==> config.mk <==
export PLATFORM = ihp-sg13g2
export DESIGN_NAME = ram_req_ctrl
export DESIGN_NICKNAME = d
export VERILOG_FILES = /design/src/rtl/ram_ctrl_pkg.sv /design/src/rtl/ram_req_ctrl.sv
export SDC_FILE = /design/constraint.sdc
export NUM_CORES = 1
export LEC_CHECK = 0
export BUFFER_PORTS_ARGS = -buffer_cell sg13g2_buf_2
export CAP_MARGIN = 20
export CORE_ASPECT_RATIO = 0.8
export CORE_MARGIN = 17
export CORE_UTILIZATION = 30
export CTS_CLUSTER_DIAMETER = 120
export DETAILED_ROUTE_END_ITERATION = 10
export PLACE_DENSITY_LB_ADDON = 0.05
export SYNTH_ARGS = -nofsm -noshare
export SYNTH_HDL_FRONTEND = slang
export SYNTH_SLANG_ARGS = --single-unit
==> constraint.sdc <==
create_clock -name clk_i -period 1.2 [get_ports clk_i]
set_input_delay 0.06 -clock clk_i [delete_from_list [all_inputs] [get_ports clk_i]]
set_output_delay 0.06 -clock clk_i [all_outputs]
set_load 0.1 [all_outputs]
==> src/rtl/ram_ctrl_pkg.sv <==
// ram_ctrl_pkg: shared definitions for the 64x8 RAM request front-end.
//   ADDR_W_DFLT / DATA_W_DFLT : default RAM address / data widths
//   ST_*                      : FSM state encodings (IDLE, WR, RD, CAP, RSP)
//   state_e                   : enum view of the same encodings
//   req_lat_t                 : request captured on accept {wr, addr, data}
package ram_ctrl_pkg;

    localparam int unsigned ADDR_W_DFLT = 6;
    localparam int unsigned DATA_W_DFLT = 8;

    localparam logic [2:0] ST_IDLE = 3'd0;
    localparam logic [2:0] ST_WR   = 3'd1;
    localparam logic [2:0] ST_RD   = 3'd2;
    localparam logic [2:0] ST_CAP  = 3'd3;
    localparam logic [2:0] ST_RSP  = 3'd4;

    typedef enum logic [2:0] {
        S_IDLE = ST_IDLE,
        S_WR   = ST_WR,
        S_RD   = ST_RD,
        S_CAP  = ST_CAP,
        S_RSP  = ST_RSP
    } state_e;

    typedef struct packed {
        logic                   wr;
        logic [ADDR_W_DFLT-1:0] addr;
        logic [DATA_W_DFLT-1:0] data;
    } req_lat_t;

endpackage

==> src/rtl/ram_req_ctrl.sv <==
// ram_req_ctrl: request front-end for a 64x8 synchronous RAM with registered dout.
// Accepts one read/write request at a time, drives the RAM pins, waits out the
// one-cycle read latency and returns read data on a valid/ready channel.
// Ports:
//   clk_i, rst_i                 clock, synchronous active-high reset (shared with RAM)
//   req_valid_i / req_ready_o    request handshake
//   req_wr_i, req_addr_i, req_data_i  request payload (data ignored for reads)
//   rsp_valid_o / rsp_ready_i    response handshake, rsp_data_o read data
//   ram_wr_o, ram_addr_o, ram_din_o, ram_dout_i  RAM pin interface
//   rb_err_o                     sticky write-readback mismatch (0 without the feature)
// Build option: define RAM_REQ_CTRL_READBACK_EN to read back every write and
// flag mismatches on rb_err_o.
module ram_req_ctrl
    import ram_ctrl_pkg::*;
#(
    parameter int unsigned ADDR_W = ADDR_W_DFLT,
    parameter int unsigned DATA_W = DATA_W_DFLT
) (
    input  logic              clk_i,
    input  logic              rst_i,
    input  logic              req_valid_i,
    output logic              req_ready_o,
    input  logic              req_wr_i,
    input  logic [ADDR_W-1:0] req_addr_i,
    input  logic [DATA_W-1:0] req_data_i,
    output logic              rsp_valid_o,
    input  logic              rsp_ready_i,
    output logic [DATA_W-1:0] rsp_data_o,
    output logic              ram_wr_o,
    output logic [ADDR_W-1:0] ram_addr_o,
    output logic [DATA_W-1:0] ram_din_o,
    input  logic [DATA_W-1:0] ram_dout_i,
    output logic              rb_err_o
);

`ifdef RAM_REQ_CTRL_READBACK_EN
    localparam bit RB_EN = 1'b1;
`else
    localparam bit RB_EN = 1'b0;
`endif

    logic [2:0]        state_q,     state_d;
    req_lat_t          lat_q,       lat_d;
    logic              req_ready_q, req_ready_d;
    logic              rsp_valid_q, rsp_valid_d;
    logic [DATA_W-1:0] rsp_data_q,  rsp_data_d;
    logic              ram_wr_q,    ram_wr_d;
    logic [ADDR_W-1:0] ram_addr_q,  ram_addr_d;
    logic [DATA_W-1:0] ram_din_q,   ram_din_d;

    // State and output registers
    always_ff @(posedge clk_i) begin
        if (rst_i) begin
            state_q     <= ST_IDLE;
            lat_q       <= '0;
            req_ready_q <= 1'b1;
            rsp_valid_q <= 1'b0;
            rsp_data_q  <= '0;
            ram_wr_q    <= 1'b0;
            ram_addr_q  <= '0;
            ram_din_q   <= '0;
        end else begin
            state_q     <= state_d;
            lat_q       <= lat_d;
            req_ready_q <= req_ready_d;
            rsp_valid_q <= rsp_valid_d;
            rsp_data_q  <= rsp_data_d;
            ram_wr_q    <= ram_wr_d;
            ram_addr_q  <= ram_addr_d;
            ram_din_q   <= ram_din_d;
        end
    end

    // Next-state and next-output logic; outputs are set one state ahead so the
    // registered pins line up with the state they belong to.
    always_comb begin
        state_d     = state_q;
        lat_d       = lat_q;
        req_ready_d = req_ready_q;
        rsp_valid_d = rsp_valid_q;
        rsp_data_d  = rsp_data_q;
        ram_wr_d    = 1'b0;
        ram_addr_d  = ram_addr_q;
        ram_din_d   = ram_din_q;

        case (state_q)
            ST_IDLE: begin
                if (req_valid_i && req_ready_q) begin
                    lat_d.wr    = req_wr_i;
                    lat_d.addr  = ADDR_W_DFLT'(req_addr_i);
                    lat_d.data  = DATA_W_DFLT'(req_data_i);
                    req_ready_d = 1'b0;
                    ram_addr_d  = req_addr_i;
                    if (req_wr_i) begin
                        ram_wr_d  = 1'b1;
                        ram_din_d = req_data_i;
                        state_d   = ST_WR;
                    end else begin
                        state_d   = ST_RD;
                    end
                end
            end
            ST_WR: begin
                // With readback the same address is read straight after the write
                ram_addr_d  = ADDR_W'(lat_q.addr);
                ram_din_d   = DATA_W'(lat_q.data);
                state_d     = RB_EN ? ST_RD : ST_IDLE;
                req_ready_d = !RB_EN;
            end
            ST_RD: begin
                ram_addr_d = ADDR_W'(lat_q.addr);
                state_d    = ST_CAP;
            end
            ST_CAP: begin
                if (RB_EN && lat_q.wr) begin
                    // Write readback: checked below, never reported as a response
                    state_d     = ST_IDLE;
                    req_ready_d = 1'b1;
                end else begin
                    rsp_data_d  = ram_dout_i;
                    rsp_valid_d = 1'b1;
                    state_d     = ST_RSP;
                end
            end
            ST_RSP: begin
                if (rsp_ready_i) begin
                    rsp_valid_d = 1'b0;
                    req_ready_d = 1'b1;
                    state_d     = ST_IDLE;
                end
            end
            default: begin
                state_d     = ST_IDLE;
                req_ready_d = 1'b1;
                rsp_valid_d = 1'b0;
            end
        endcase
    end

`ifdef RAM_REQ_CTRL_READBACK_EN
    logic rb_err_q;

    // Sticky readback mismatch flag, cleared only by reset
    always_ff @(posedge clk_i) begin
        if (rst_i) begin
            rb_err_q <= 1'b0;
        end else if (state_q == ST_CAP && lat_q.wr && ram_dout_i != DATA_W'(lat_q.data)) begin
            rb_err_q <= 1'b1;
        end
    end

    assign rb_err_o = rb_err_q;
`else
    assign rb_err_o = 1'b0;
`endif

    assign req_ready_o = req_ready_q;
    assign rsp_valid_o = rsp_valid_q;
    assign rsp_data_o  = rsp_data_q;
    assign ram_wr_o    = ram_wr_q;
    assign ram_addr_o  = ram_addr_q;
    assign ram_din_o   = ram_din_q;

endmodule

**After elaboration in Yosys (flattened, before gate mapping)**

Cells that the tools add are included.

- Reduce and logical (&&, ||, !) cells: 14
- Equal/unequal tests: 7
- Bitwise logic cells: 4
- Mux-type cells: 15

Operators with widths:

| operator | count |
|---|---|
| 8-bit two-way mux | 2 |
| 8-bit case mux with 2 select lines | 1 |
| 3-bit case mux with 4 select lines | 1 |
| 6-bit case mux with 2 select lines | 1 |
| 2-bit AND reduction | 4 |
| 3-bit by 2-bit equality test with 1-bit output, second input constant | 2 |
| 3-bit two-way mux | 2 |
| 6-bit two-way mux | 1 |
| 2-bit inequality test, second input constant | 3 |
| 1-bit case mux with 3 select lines | 2 |
| 3-bit AND reduction | 2 |
| 3-bit OR reduction | 2 |
| 1-bit two-way mux | 4 |
| 1-bit NOT | 4 |
| 2-bit nonzero test | 2 |
| 2-bit OR reduction | 2 |
| 3-bit by 1-bit equality test with 1-bit output, second input constant | 1 |
| 3-bit equality test, second input constant | 1 |
| 3-bit zero test | 1 |
| 2-bit two-way mux | 1 |
| 1-bit logical AND | 1 |

- Output and inout bits: 26
- Bits of input ports: 27
- Bits in registers: 42

**Depth between registers and ports, before layout**

Gate-level depths: netlist (run 1).

- Word-level depth: 4
- Mapped depth: 8
- Mapped depth without buffers: 4

**Worst setup path before layout (run 1)**

Ideal clock, no wire load.

- Kind: register -> register
- Start: register req_ready_q (netlist: req_ready_o)
- End: register ram_addr_q[2] (netlist: ram_addr_o[2])
- Slack: -20 ps
- Data arrival time: 1095 ps
- Library setup time: 126 ps
- Cell stages (with the launch flop): 6
- Buffers on the path: 1
- Clock period less this slack: 1220 ps
- Cell sequence: dfrbpq_1 -> nand2_1 -> a21oi_1 -> buf_2 -> nor2b_1 -> nor3_1

- Word-level cells in the longest chain between the ends: 3

Ends and longest elaborated chain:

| element | line | text |
|---|---|---|
| start, declared | ram_req_ctrl.sv:44 | `logic req_ready_q, req_ready_d;` |
| start signal, assigned | ram_req_ctrl.sv:65 | `req_ready_q <= req_ready_d;` |
| 1-bit logical AND | ram_req_ctrl.sv:88 | `if (req_valid_i && req_ready_q) begin` |
| 2-bit inequality test (no source line) | -- |  |
| 2-bit AND reduction (no source line) | -- |  |
| end signal, assigned | ram_req_ctrl.sv:69 | `ram_addr_q <= ram_addr_d;` |
| end, declared | ram_req_ctrl.sv:48 | `logic [ADDR_W-1:0] ram_addr_q, ram_addr_d;` |

No other way between the ends.
A chain may end at the register's enable or synchronous reset.

**Final worst setup path (run 1)**

- Start: register state_q[0]
- End: register ram_addr_q[2] (netlist: ram_addr_o[2])

- Word-level cells in the longest chain between the ends: 4

Ends and longest elaborated chain:

| element | line | text |
|---|---|---|
| start, declared | ram_req_ctrl.sv:42 | `logic [2:0] state_q, state_d;` |
| start signal, assigned | ram_req_ctrl.sv:63 | `state_q <= state_d;` |
| 3-bit by 2-bit equality test with 1-bit output / 3-bit by 1-bit equality test with 1-bit output (equally long branches) | ram_req_ctrl.sv:86 | `case (state_q)` |
| 2-bit OR reduction (no source line) | -- |  |
| 2-bit nonzero test (no source line) | -- |  |
| 2-bit AND reduction (no source line) | -- |  |

Parallel ways exist; a longest one is shown, timed or not.

==> impl_results.md, run 1 <==
* Run status: completed
* Worst skew pair latency at 240 ps
* Setup CP Type: reg2reg
* First-pass GRT wire length at 12.3 mm
* Largest net degree at the start of global routing at 9
* CP max FO at 7
* Hold Vio Cnt, Final at 0
* Filler cell count at 798
* Hold path endpoint: lat_q[4]$_SDFFE_PP0P_
* TritonCTS clock tree: built
* VDD IR-drop max at 8.36 mV
* Die ar. at 21900 µm²
* # DRC at 0
* Power per cell area at 645 nW/µm²
* Flop-to-flop setup slack at 160 ps
* I/O Buffers at 51
* Fin crit share at 86.9%
* Critical R2R Capture: ram_addr_o[2]$_SDFFE_PP0P_
* Hold path start: req_data_i[4]
* Routability Congestion at 0.484
* Sink Count at 42
* Total number of vias at 1789
* Synth area leaders: dfrbpq_1 (53%), nand2_1 (9.7%), a21oi_1 (5.4%)
* # setup viols final at 0
* Placed cells at 323
* Slew of the pin with the lowest slew margin at 242 ps
* Mapped Cells at 226
* Final Max Tran Viols at 0
* Vias per Instance at 4.98
* CP Capture Type: flip-flop
* Antenna violations before repair at 0
* Register area at 2060 µm²
* Share of layout cells above drive strength 1 at 25.1%
* Share of the synthesized area in the top cell type at 53.0%
* Area of the multi-input gates at 1530 µm²
* Core ar. at 12500 µm²
* Synth cell count leaders: nand2_1 (52), dfrbpq_1 (42), a21oi_1 (23)
* Ys flop type: dfrbpq_1
* Layout area overhead at 30.7%
* GRT Util Overall at 5.14%
* Die height at 136 µm
* Final min period at 1040 ps
* H-tree depth at 3
* Reg-to-reg critical path startpoint: state_q[0]$_SDFFE_PP0P_
* Drt wl/cell at 21.7 µm
* Tap cell count at 0
* Post-route non-filler standard cell count at 359
* Leakage at 482 nW
* Worst R2R Path Depth at 6
* Compound-cell area share of the yosys netlist at 13.3%
* Rel. slew slack at 90.4%
* Final #Nets at 382
* Cell with the most instances after synthesis: nand2_1
* Total grt overflow at 0
* Number of max-cap violations at 0
* Simple-gate share of the synthesized area at 23.3%
* Flops & latches, synth at 42
* Site Rows at 26
* Worst setup startpoint: state_q[0]$_SDFFE_PP0P_
* Worst EP arrival at 1140 ps
* Clk slew on worst S/H paths at 50 ps
* Initial Utilization at 31.1%
* Yosys top cell by area: dfrbpq_1
* CP Launch Type: flip-flop
* XOR/XNOR Fraction of Synth Area at 0%
* Routed Antenna Nets at 0
* RSZ-0062 raised after global routing: false
* Cell variety after synth at 26
* Netlist Area Pre-Place at 3880 µm²
* Syn Area/Cell at 17.2 µm²
* Clk root buf: buf_4
* Hold Crit Class: in2reg
* Max Freq at 959 MHz
* Setup tns final at 0 ps
* Post-synthesis mux area share at 2.81%
* Max Root-Sink Buffers at 2
* Dpl hpwl at 5.83 mm
* Hold WS at 12.3 ps
* Boundary pin count at 53
* Synth Warn # at 1
* Main combinational cell family by area after synthesis: simple AND/OR/NAND/NOR gates
* Critical path required time at 1300 ps
* Post-Route WL at 7.81 mm
* DRT iter0 DRCs at 66
* Final antenna diode count at 0
* Seq/Total Area, Yosys at 53.0%
* Hold Crit Depth at 3
* Fin Clk Skew at 6.74 ps
* Die W at 161 µm
* Pins over their fanout limit at 0
* Post-CTS Setup Bufs at 0
* Drt pass-1 iters at 4
* Vias in the first global route at 1986
* Total CTS buffers at 9
-- layer usage --
metal	global-route usage [%]	up-vias	wire, µm
Metal2	11.6	782	3980
Metal3	9.20	2	3820
Metal1	-	1005	-
Metal4	0	0	3
Metal5	0	-	0
-- final cells by class --
class | instances | share of cell area [%]
Clock buffer | 9 | 2.58
Clock inverter | 6 | 0.644
Inverter | 2 | 0.215
Multi-Input combinational cell | 161 | 30.2
Sequential cell | 42 | 40.6
Tie cell | 43 | 6.16
Timing Repair Buffer | 96 | 19.5
-- report_power, final --
part	switching (mW)	internal, mW
registers	0.0348	2.01
logic	0.389	0.197
clock network	0.350	0.291
total	0.774	2.49
-- flip-flops by register name (all words and copies together), names as in the netlist --
signal,cells
lat_q,14
ram_wr_o,1
state_q,3
ram_din_o,8
ram_addr_o,6
req_ready_o,1
rsp_data_o,8
rsp_valid_o,1
-- worst max-delay path, stage by stage (launching register included) --
cell      delay [ps]
dfrbpq_1         200
buf_1            140
nor2_1           150
a21oi_2          100
buf_1            130
nor2b_1           90
nor3_1            90
-- cells by family (layout without fill, tap and decap cells) --
family	after synthesis	after routing
muxes	6	6
other	2	43
buffers and inverters	21	113
DFF	42	42
and+or+nand+nor	110	110
AOI/OAI and AO/OA	45	45
-- stage by stage --
step | area (µm²) | power, mW | utilization, % | setup WS (ps)
detailed placement | 4560 | 2.62 | 36.6 | 131
global route | 5070 | 3.42 | 40.7 | 29.6
finish | 5070 | 3.27 | 40.7 | 157
global placement | 4560 | 2.62 | 36.6 | 135
floorplan | 4180 | 2.51 | - | 182
CTS | 5030 | 3.30 | 40.4 | 112
-- placed cells by master, fill, tap and decap left out, types with 9 or more instances in the layout --
| master | Yosys | final |
|---|---|---|
| a21oi_2 | 10 | 11 |
| buf_1 | 8 | 18 |
| a221oi_1 | 9 | 9 |
| nor3_1 | 9 | 9 |
| nand2_2 | 10 | 10 |
| dfrbpq_1 | 42 | 41 |
| tiehi | 1 | 42 |
| nor2_1 | 20 | 20 |
| buf_2 | 3 | 57 |
| nand2_1 | 52 | 52 |
| buf_4 | 3 | 9 |
| a21oi_1 | 23 | 22 |
| dlygate4sd3_1 | 0 | 21 |
-- worst max-delay path by stage --
stage	to	slack, ps	depth (start not counted)
finish	ram_addr_o[2]$_SDFFE_PP0P_	160	6
global route	ram_addr_o[2]$_SDFFE_PP0P_	30	6
CTS	ram_addr_o[2]$_SDFFE_PP0P_	110	6
detailed placement	ram_addr_o[1]$_SDFFE_PP0P_	130	6
global placement	ram_addr_o[2]$_SDFFE_PP0P_	130	6
floorplan	ram_addr_o[2]$_SDFFE_PP0P_	180	5
-- repair_timing --
| item | in CTS | in global routing |
|---|---|---|
| hold buffers | 19 | 2 |
| setup endpoints to repair | 0 | 1 |
| gates resized for setup | 0 | 1 |
| hold endpoints to repair | 19 | 2 |
Power figures use the tool's default switching activity.
==> run 2: changes to the inputs <==
--- a/config.mk
+++ b/config.mk
@@ -6,4 +6,5 @@
 export NUM_CORES = 1
 export LEC_CHECK = 0
+export ABC_CLOCK_PERIOD_IN_PS = 1200
 export BUFFER_PORTS_ARGS = -buffer_cell sg13g2_buf_2
 export CAP_MARGIN = 20
==> constraint.sdc (replaced) <==
create_clock -name clk_i -period 1.2 [get_ports clk_i]
set_input_delay 0.12 -clock clk_i [delete_from_list [all_inputs] [get_ports clk_i]]
set_output_delay 0.12 -clock clk_i [all_outputs]
set_load 0.1 [all_outputs]
==> impl_results.md, run 2 (synthesis gave the netlist of run 1 again) <==
* Final min period at 1080 ps (was 1040 ps)
* Clk slew on worst S/H paths at 50 ps (about the same)
* Post-route non-filler standard cell count at 337 (was 359)
* Sw Ratio at 23.5% (was 23.7%)
* # setup viols final at 0 (unchanged)
* Vias per Instance at 5.03 (was 4.98)
* CP Cell Sequence: buf_1, nor2_1, a21oi_1, buf_1, nor2b_1, nor3_1 (was buf_1, nor2_1, a21oi_2, buf_1, nor2b_1, nor3_1)
* Crit-path max cell delay at 230 ps (was 200 ps)
* Commonest non-fill, non-tap cell in the layout: buf_2 (unchanged)
* Hold Crit Class: in2reg (unchanged)
* Hold WS at 58.1 ps (was 12.3 ps)
* Die ar. at 21900 µm² (unchanged)
* Layout area overhead at 21.6% (was 30.7%)
* Hold buffers post-CTS at 0 (was 19)
* Setup tns final at 0 ps (unchanged)
* Largest net degree at the start of global routing at 9 (unchanged)
* Routed Antenna Nets at 0 (unchanged)
* VDD IR-drop max at 11.9 mV (was 8.36 mV)
* RSZ-0062 raised after global routing: false (unchanged)
* Most Frequent Cell on Critical Path: buf_1 (unchanged)
* Total grt overflow at 0 (unchanged)
* Pins over their fanout limit at 0 (unchanged)
* Run status: completed (unchanged)
* Die W at 161 µm (unchanged)
* Most frequent cells in the layout: buf_2 (59), nand2_1 (52), tiehi (42) (was buf_2 (57), nand2_1 (52), tiehi (42))
* Biggest register: lat_q (unchanged)
* Critical R2R Capture: ram_addr_o[3]$_SDFFE_PP0P_ (was ram_addr_o[2]$_SDFFE_PP0P_)
* Hold path start: ram_dout_i[1] (was req_data_i[4])
* Pint at 2.46 mW (was 2.49 mW)
* Post-CTS Setup Bufs at 0 (unchanged)
* Clk root buf: buf_4 (unchanged)
* Slew of the pin with the lowest slew margin at 223 ps (was 242 ps)
* Hold Vio Cnt, Final at 0 (unchanged)
* Total number of vias at 1694 (was 1789)
* CP Launch Type: flip-flop (unchanged)
* Initial Utilization at 31.1% (unchanged)
* Worst R2R Path Depth at 6 (unchanged)
* Max FFs per register at 14 (unchanged)
* Total CTS buffers at 9 (unchanged)
* DRT iter0 DRCs at 72 (was 66)
* Vias in the first global route at 1898 (was 1986)
* First-pass GRT wire length at 11.6 mm (was 12.3 mm)
* Site Rows at 26 (unchanged)
* GRT Util Overall at 4.90% (was 5.14%)
* Routability Congestion at 0.484 (about the same)
* Core ar. at 12500 µm² (unchanged)
* Fin crit share at 89.6% (was 86.9%)
* Hold path endpoint: rsp_data_o[1]$_SDFFE_PP0P_ (was lat_q[4]$_SDFFE_PP0P_)
* Hold Crit Depth at 3 (unchanged)
* Switching power at 753 µW (was 774 µW)
* Critical path required time at 1310 ps (was 1300 ps)
* Drt pass-1 iters at 4 (unchanged)
* Slowest cell on crit path: dfrbpq_1 (unchanged)
* # DRC at 0 (unchanged)
* Boundary pin count at 53 (unchanged)
* Setup CP Type: reg2reg (unchanged)
* Drt wl/cell at 22.1 µm (was 21.7 µm)
* CP Capture Type: flip-flop (unchanged)
* Final #Nets at 360 (was 382)
* Final Max Tran Viols at 0 (unchanged)
* Final Util at 37.9% (was 40.7%)
* Worst EP arrival at 1190 ps (was 1140 ps)
* Placed cells at 322 (was 323)
* Sink Count at 42 (unchanged)
* Comb power frac at 16.8% (was 18.0%)
* I/O Buffers at 51 (unchanged)
* H-tree depth at 3 (unchanged)
* Die height at 136 µm (unchanged)
* Share of layout cells above drive strength 1 at 27.0% (was 25.1%)
* Seq pwr share at 63.6% (was 62.4%)
* Filler cell count at 831 (was 798)
* Fin Clk Skew at 6.33 ps (was 6.74 ps)
* Max Root-Sink Buffers at 2 (unchanged)
* TritonCTS clock tree: built (unchanged)
* Total power at 3.21 mW (was 3.27 mW)
* Tap cell count at 0 (unchanged)
* Clk pwr share at 19.6% (about the same)
* Flop-to-flop setup slack at 120 ps (was 160 ps)
* Max Freq at 930 MHz (was 959 MHz)
* Final antenna diode count at 0 (unchanged)
* Cts repair resizes at 0 (unchanged)
* Number of max-cap violations at 0 (unchanged)
* Rel. slew slack at 91.1% (was 90.4%)
* Leakage at 495 nW (was 482 nW)
* CP max FO at 7 (unchanged)
* Reg-to-reg critical path startpoint: state_q[0]$_SDFFE_PP0P_ (unchanged)
* Post-Route WL at 7.46 mm (was 7.81 mm)
* Antenna violations before repair at 0 (unchanged)
* Dpl hpwl at 5.67 mm (was 5.83 mm)
* Power per cell area at 681 nW/µm² (was 645 nW/µm²)
* Worst skew pair latency at 230 ps (was 240 ps)
run 2: cell types whose count changed in the layout (fill, tap and decap cells not counted), sizes merged:
cell         before  now
dlygate4sd3      21    0
buf              84   83
run 2: through the flow:
stage	instance area (µm²)	setup slack (ps)
final	4720	125
after CTS	4720	95.9
after global routing	4720	19.1
after detailed placement	4550	126
after floorplan	4180	182
after global placement	4550	116
run 2: per-layer routing:
layer	vias to the layer above	wire, µm	track usage [%]
Metal5	-	0	0
Metal4	0	34	0
Metal3	8	3570	8.79
Metal2	720	3850	11.1
Metal1	966	-	-
run 2: worst max path at each step:
stage	start	end	slack, ps
finish	state_q[0]$_SDFFE_PP0P_	ram_addr_o[3]$_SDFFE_PP0P_	120
global route	state_q[0]$_SDFFE_PP0P_	ram_addr_o[3]$_SDFFE_PP0P_	20
CTS	state_q[0]$_SDFFE_PP0P_	ram_addr_o[2]$_SDFFE_PP0P_	100
detailed placement	state_q[0]$_SDFFE_PP0P_	ram_addr_o[2]$_SDFFE_PP0P_	130
global placement	state_q[0]$_SDFFE_PP0P_	ram_addr_o[2]$_SDFFE_PP0P_	120
floorplan	req_ready_o$_SDFFE_PP1P_	ram_addr_o[2]$_SDFFE_PP0P_	180
run 2: power groups by stage:
stage,Combinational (mW),Sequential [mW],Clock (mW)
floorplan,0.267,2.24,0
global placement,0.548,2.07,0
detailed placement,0.543,2.07,0
CTS,0.545,2.04,0.660
global route,0.590,2.05,0.724
finish,0.540,2.04,0.629
run 2: area by class of cell:
class                   instances  area, µm²  area share, %
clock buffers                   9        131           2.77
inverters                       2       10.9          0.231
repair buffers                 74        644           13.7
tie cells                      43        312           6.62
clock inverters                 6       32.7          0.692
flip-flops and latches         42       2060           43.7
multi-input cells             161       1530           32.4
run 2: critical path, delay by kind of cell (launching register included):
kind / cells / cell delay (ps)
AOI/OAI and AO/OA: 1 / 140
and+or+nand+nor: 3 / 260
DFF: 1 / 230
buffers and inverters: 2 / 320
==> run 3: changes to the inputs <==
Settings changed: RECOVER_POWER set to 25.
==> impl_results.md, run 3 (synthesis gave the netlist of run 1 again) <==
* Run status: completed (unchanged)
* Total number of vias at 1689 (was 1694)
* Vias in the first global route at 1898 (unchanged)
* Biggest register: lat_q (unchanged)
* Worst skew pair latency at 230 ps (about the same)
* TritonCTS clock tree: built (unchanged)
* Drt wl/cell at 22.1 µm (about the same)
* Filler cell count at 841 (was 831)
* Fin Clk Skew at 6.02 ps (was 6.33 ps)
* Crit path max-delay family: buffers and inverters (unchanged)
* Post-Route WL at 7.44 mm (was 7.46 mm)
* Clk slew on worst S/H paths at 50 ps (about the same)
* GR peak layer: Metal2 (unchanged)
* Initial Utilization at 31.1% (unchanged)
* Grt Metal2 use at 11.1% (unchanged)
* Pint at 2.45 mW (was 2.46 mW)
* Pins over their fanout limit at 0 (unchanged)
* Fin crit share at 89.6% (about the same)
* Reg-to-reg critical path startpoint: state_q[0]$_SDFFE_PP0P_ (unchanged)
* Crit-path max cell delay at 230 ps (about the same)
* CP Cell Sequence: buf_1, nor2_1, a21oi_1, buf_1, nor2b_1, nor3_1 (unchanged)
* Leakage at 494 nW (was 495 nW)
* Number of max-cap violations at 0 (unchanged)
* Finished Cell Area at 4690 µm² (was 4720 µm²)
* Slowest cell on crit path: dfrbpq_1 (unchanged)
* Die height at 136 µm (unchanged)
* RSZ-0062 raised after global routing: false (unchanged)
* Die W at 161 µm (unchanged)
* Metal4 Use GR at 0% (unchanged)
* Placed cells at 322 (unchanged)
* Dpl cell area at 4550 µm² (unchanged)
* Final Util at 37.7% (was 37.9%)
* Core ar. at 12500 µm² (unchanged)
* Total power at 3.21 mW (about the same)
* First-pass GRT wire length at 11.6 mm (unchanged)
* Hold path start: ram_dout_i[6] (was ram_dout_i[1])
* Hold Crit Class: in2reg (unchanged)
* Switching power at 755 µW (was 753 µW)
* Die ar. at 21900 µm² (unchanged)
* Metal3 usage at 8.79% (unchanged)
* Commonest non-fill, non-tap cell in the layout: nand2_1 (was buf_2)
* Setup CP Type: reg2reg (unchanged)
* Boundary pin count at 53 (unchanged)
* DRT iter0 DRCs at 71 (was 72)
* Hold buffers post-CTS at 0 (unchanged)
* VDD IR-drop max at 11.9 mV (about the same)
* CP bufs+invs at 2 (unchanged)
* Max Freq at 930 MHz (about the same)
* Rel. slew slack at 82.7% (was 91.1%)
* Power per cell area at 684 nW/µm² (was 681 nW/µm²)
* CP Capture Type: flip-flop (unchanged)
* Total grt overflow at 0 (unchanged)
* Final #Nets at 360 (unchanged)
* Comb power frac at 16.6% (was 16.8%)
* Most frequent cells in the layout: nand2_1 (52), buf_2 (45), dfrbpq_1 (42), tiehi (42), buf_1 (29) (was buf_2 (59), nand2_1 (52), tiehi (42))
* Most Frequent Cell on Critical Path: buf_1 (unchanged)
* Share of layout cells above drive strength 1 at 22.6% (was 27.0%)
* Routability Congestion at 0.484 (unchanged)
* Sink Count at 42 (unchanged)
* Tap cell count at 0 (unchanged)
* Worst slack, placed at 126 ps (unchanged)
* Critical path required time at 1310 ps (about the same)
* Total CTS buffers at 9 (unchanged)
* Worst EP arrival at 1190 ps (about the same)
* Sw Ratio at 23.6% (was 23.5%)
* Antenna violations before repair at 0 (unchanged)
* Hold WS at 58.3 ps (was 58.1 ps)
* Largest net degree at the start of global routing at 9 (unchanged)
* Seq pwr share at 63.7% (was 63.6%)
* Hold Vio Cnt, Final at 0 (unchanged)
* I/O Buffers at 51 (unchanged)
* Worst setup startpoint: state_q[0]$_SDFFE_PP0P_ (unchanged)
* CP max FO at 7 (unchanged)
* Post-route non-filler standard cell count at 337 (unchanged)
* Final antenna diode count at 0 (unchanged)
* Clk pwr share at 19.7% (was 19.6%)
* Final Max Tran Viols at 0 (unchanged)
* Routed Antenna Nets at 0 (unchanged)
* Drt pass-1 iters at 4 (unchanged)
* Max Root-Sink Buffers at 2 (unchanged)
* Clk root buf: buf_4 (unchanged)
* CP Launch Type: flip-flop (unchanged)
* Max FFs per register at 14 (unchanged)
* H-tree depth at 3 (unchanged)
* Final Worst Setup Slack at 125 ps (about the same)
* Vias per Instance at 5.01 (was 5.03)
* Site Rows at 26 (unchanged)
* Dpl hpwl at 5.67 mm (unchanged)
* # DRC at 0 (unchanged)
* Slew of the pin with the lowest slew margin at 435 ps (was 223 ps)
* # setup viols final at 0 (unchanged)
* GRT Util Overall at 4.90% (unchanged)
* Final min period at 1070 ps (was 1080 ps)
* Setup tns final at 0 ps (unchanged)
* Layout area overhead at 20.9% (was 21.6%)
-- run 3: cell types whose count changed in the layout (fill, tap and decap cells not counted) --
cell,previous run,this run
buf_1,15,29
dfrbpq_1,41,42
dfrbpq_2,1,0
buf_2,59,45
-- run 3: worst paths after layout --
| kind | cells after the start | to | slack (ps) |
|---|---|---|---|
| setup / recovery | 6 | ram_addr_o[3]$_SDFFE_PP0P_ | 130 |
| hold / removal | 3 | rsp_data_o[6]$_SDFFE_PP0P_ | 60 |
| setup reg to reg | 6 | ram_addr_o[3]$_SDFFE_PP0P_ | 130 |
| hold reg to reg | 2 | rsp_data_o[0]$_SDFFE_PP0P_ | 300 |
-- run 3: worst register-to-register path, delay by kind of cell, from the launching register on --
family	cells	stage delay, ps
flip-flops	1	230
AND/OR/NAND/NOR	3	260
AO/OA/AOI/OAI	1	140
buffers and inverters	2	320
-- run 3: per-layer routing --
| layer | vias up | wire, µm |
|---|---|---|
| Metal1 | 966 | - |
| Metal2 | 719 | 3870 |
| Metal3 | 4 | 3550 |
| Metal4 | 0 | 16 |
| Metal5 | - | 0 |
-- run 3: layout make-up --
cell class | instances | area [µm²] | share of cell area [%]
inverter | 2 | 10.9 | 0.232
timing repair buffer | 74 | 619 | 13.2
multi-input combinational | 161 | 1530 | 32.6
clock inverter | 6 | 32.7 | 0.696
tie | 43 | 312 | 6.65
clock buffer | 9 | 131 | 2.79
sequential | 42 | 2060 | 43.9
-- run 3: timing repair --
item | 4_1_cts | 5_1_grt
setup endpoints to repair | 0 | 1
gates resized for setup | 0 | 1
setup buffers | 0 | 0
-- run 3: power groups by stage --
stage	clock [mW]	sequential [mW]	combinational, mW
finish	0.631	2.04	0.533
global route	0.724	2.05	0.583
CTS	0.660	2.04	0.545
detailed placement	0	2.07	0.543
global placement	0	2.07	0.548
floorplan	0	2.24	0.267
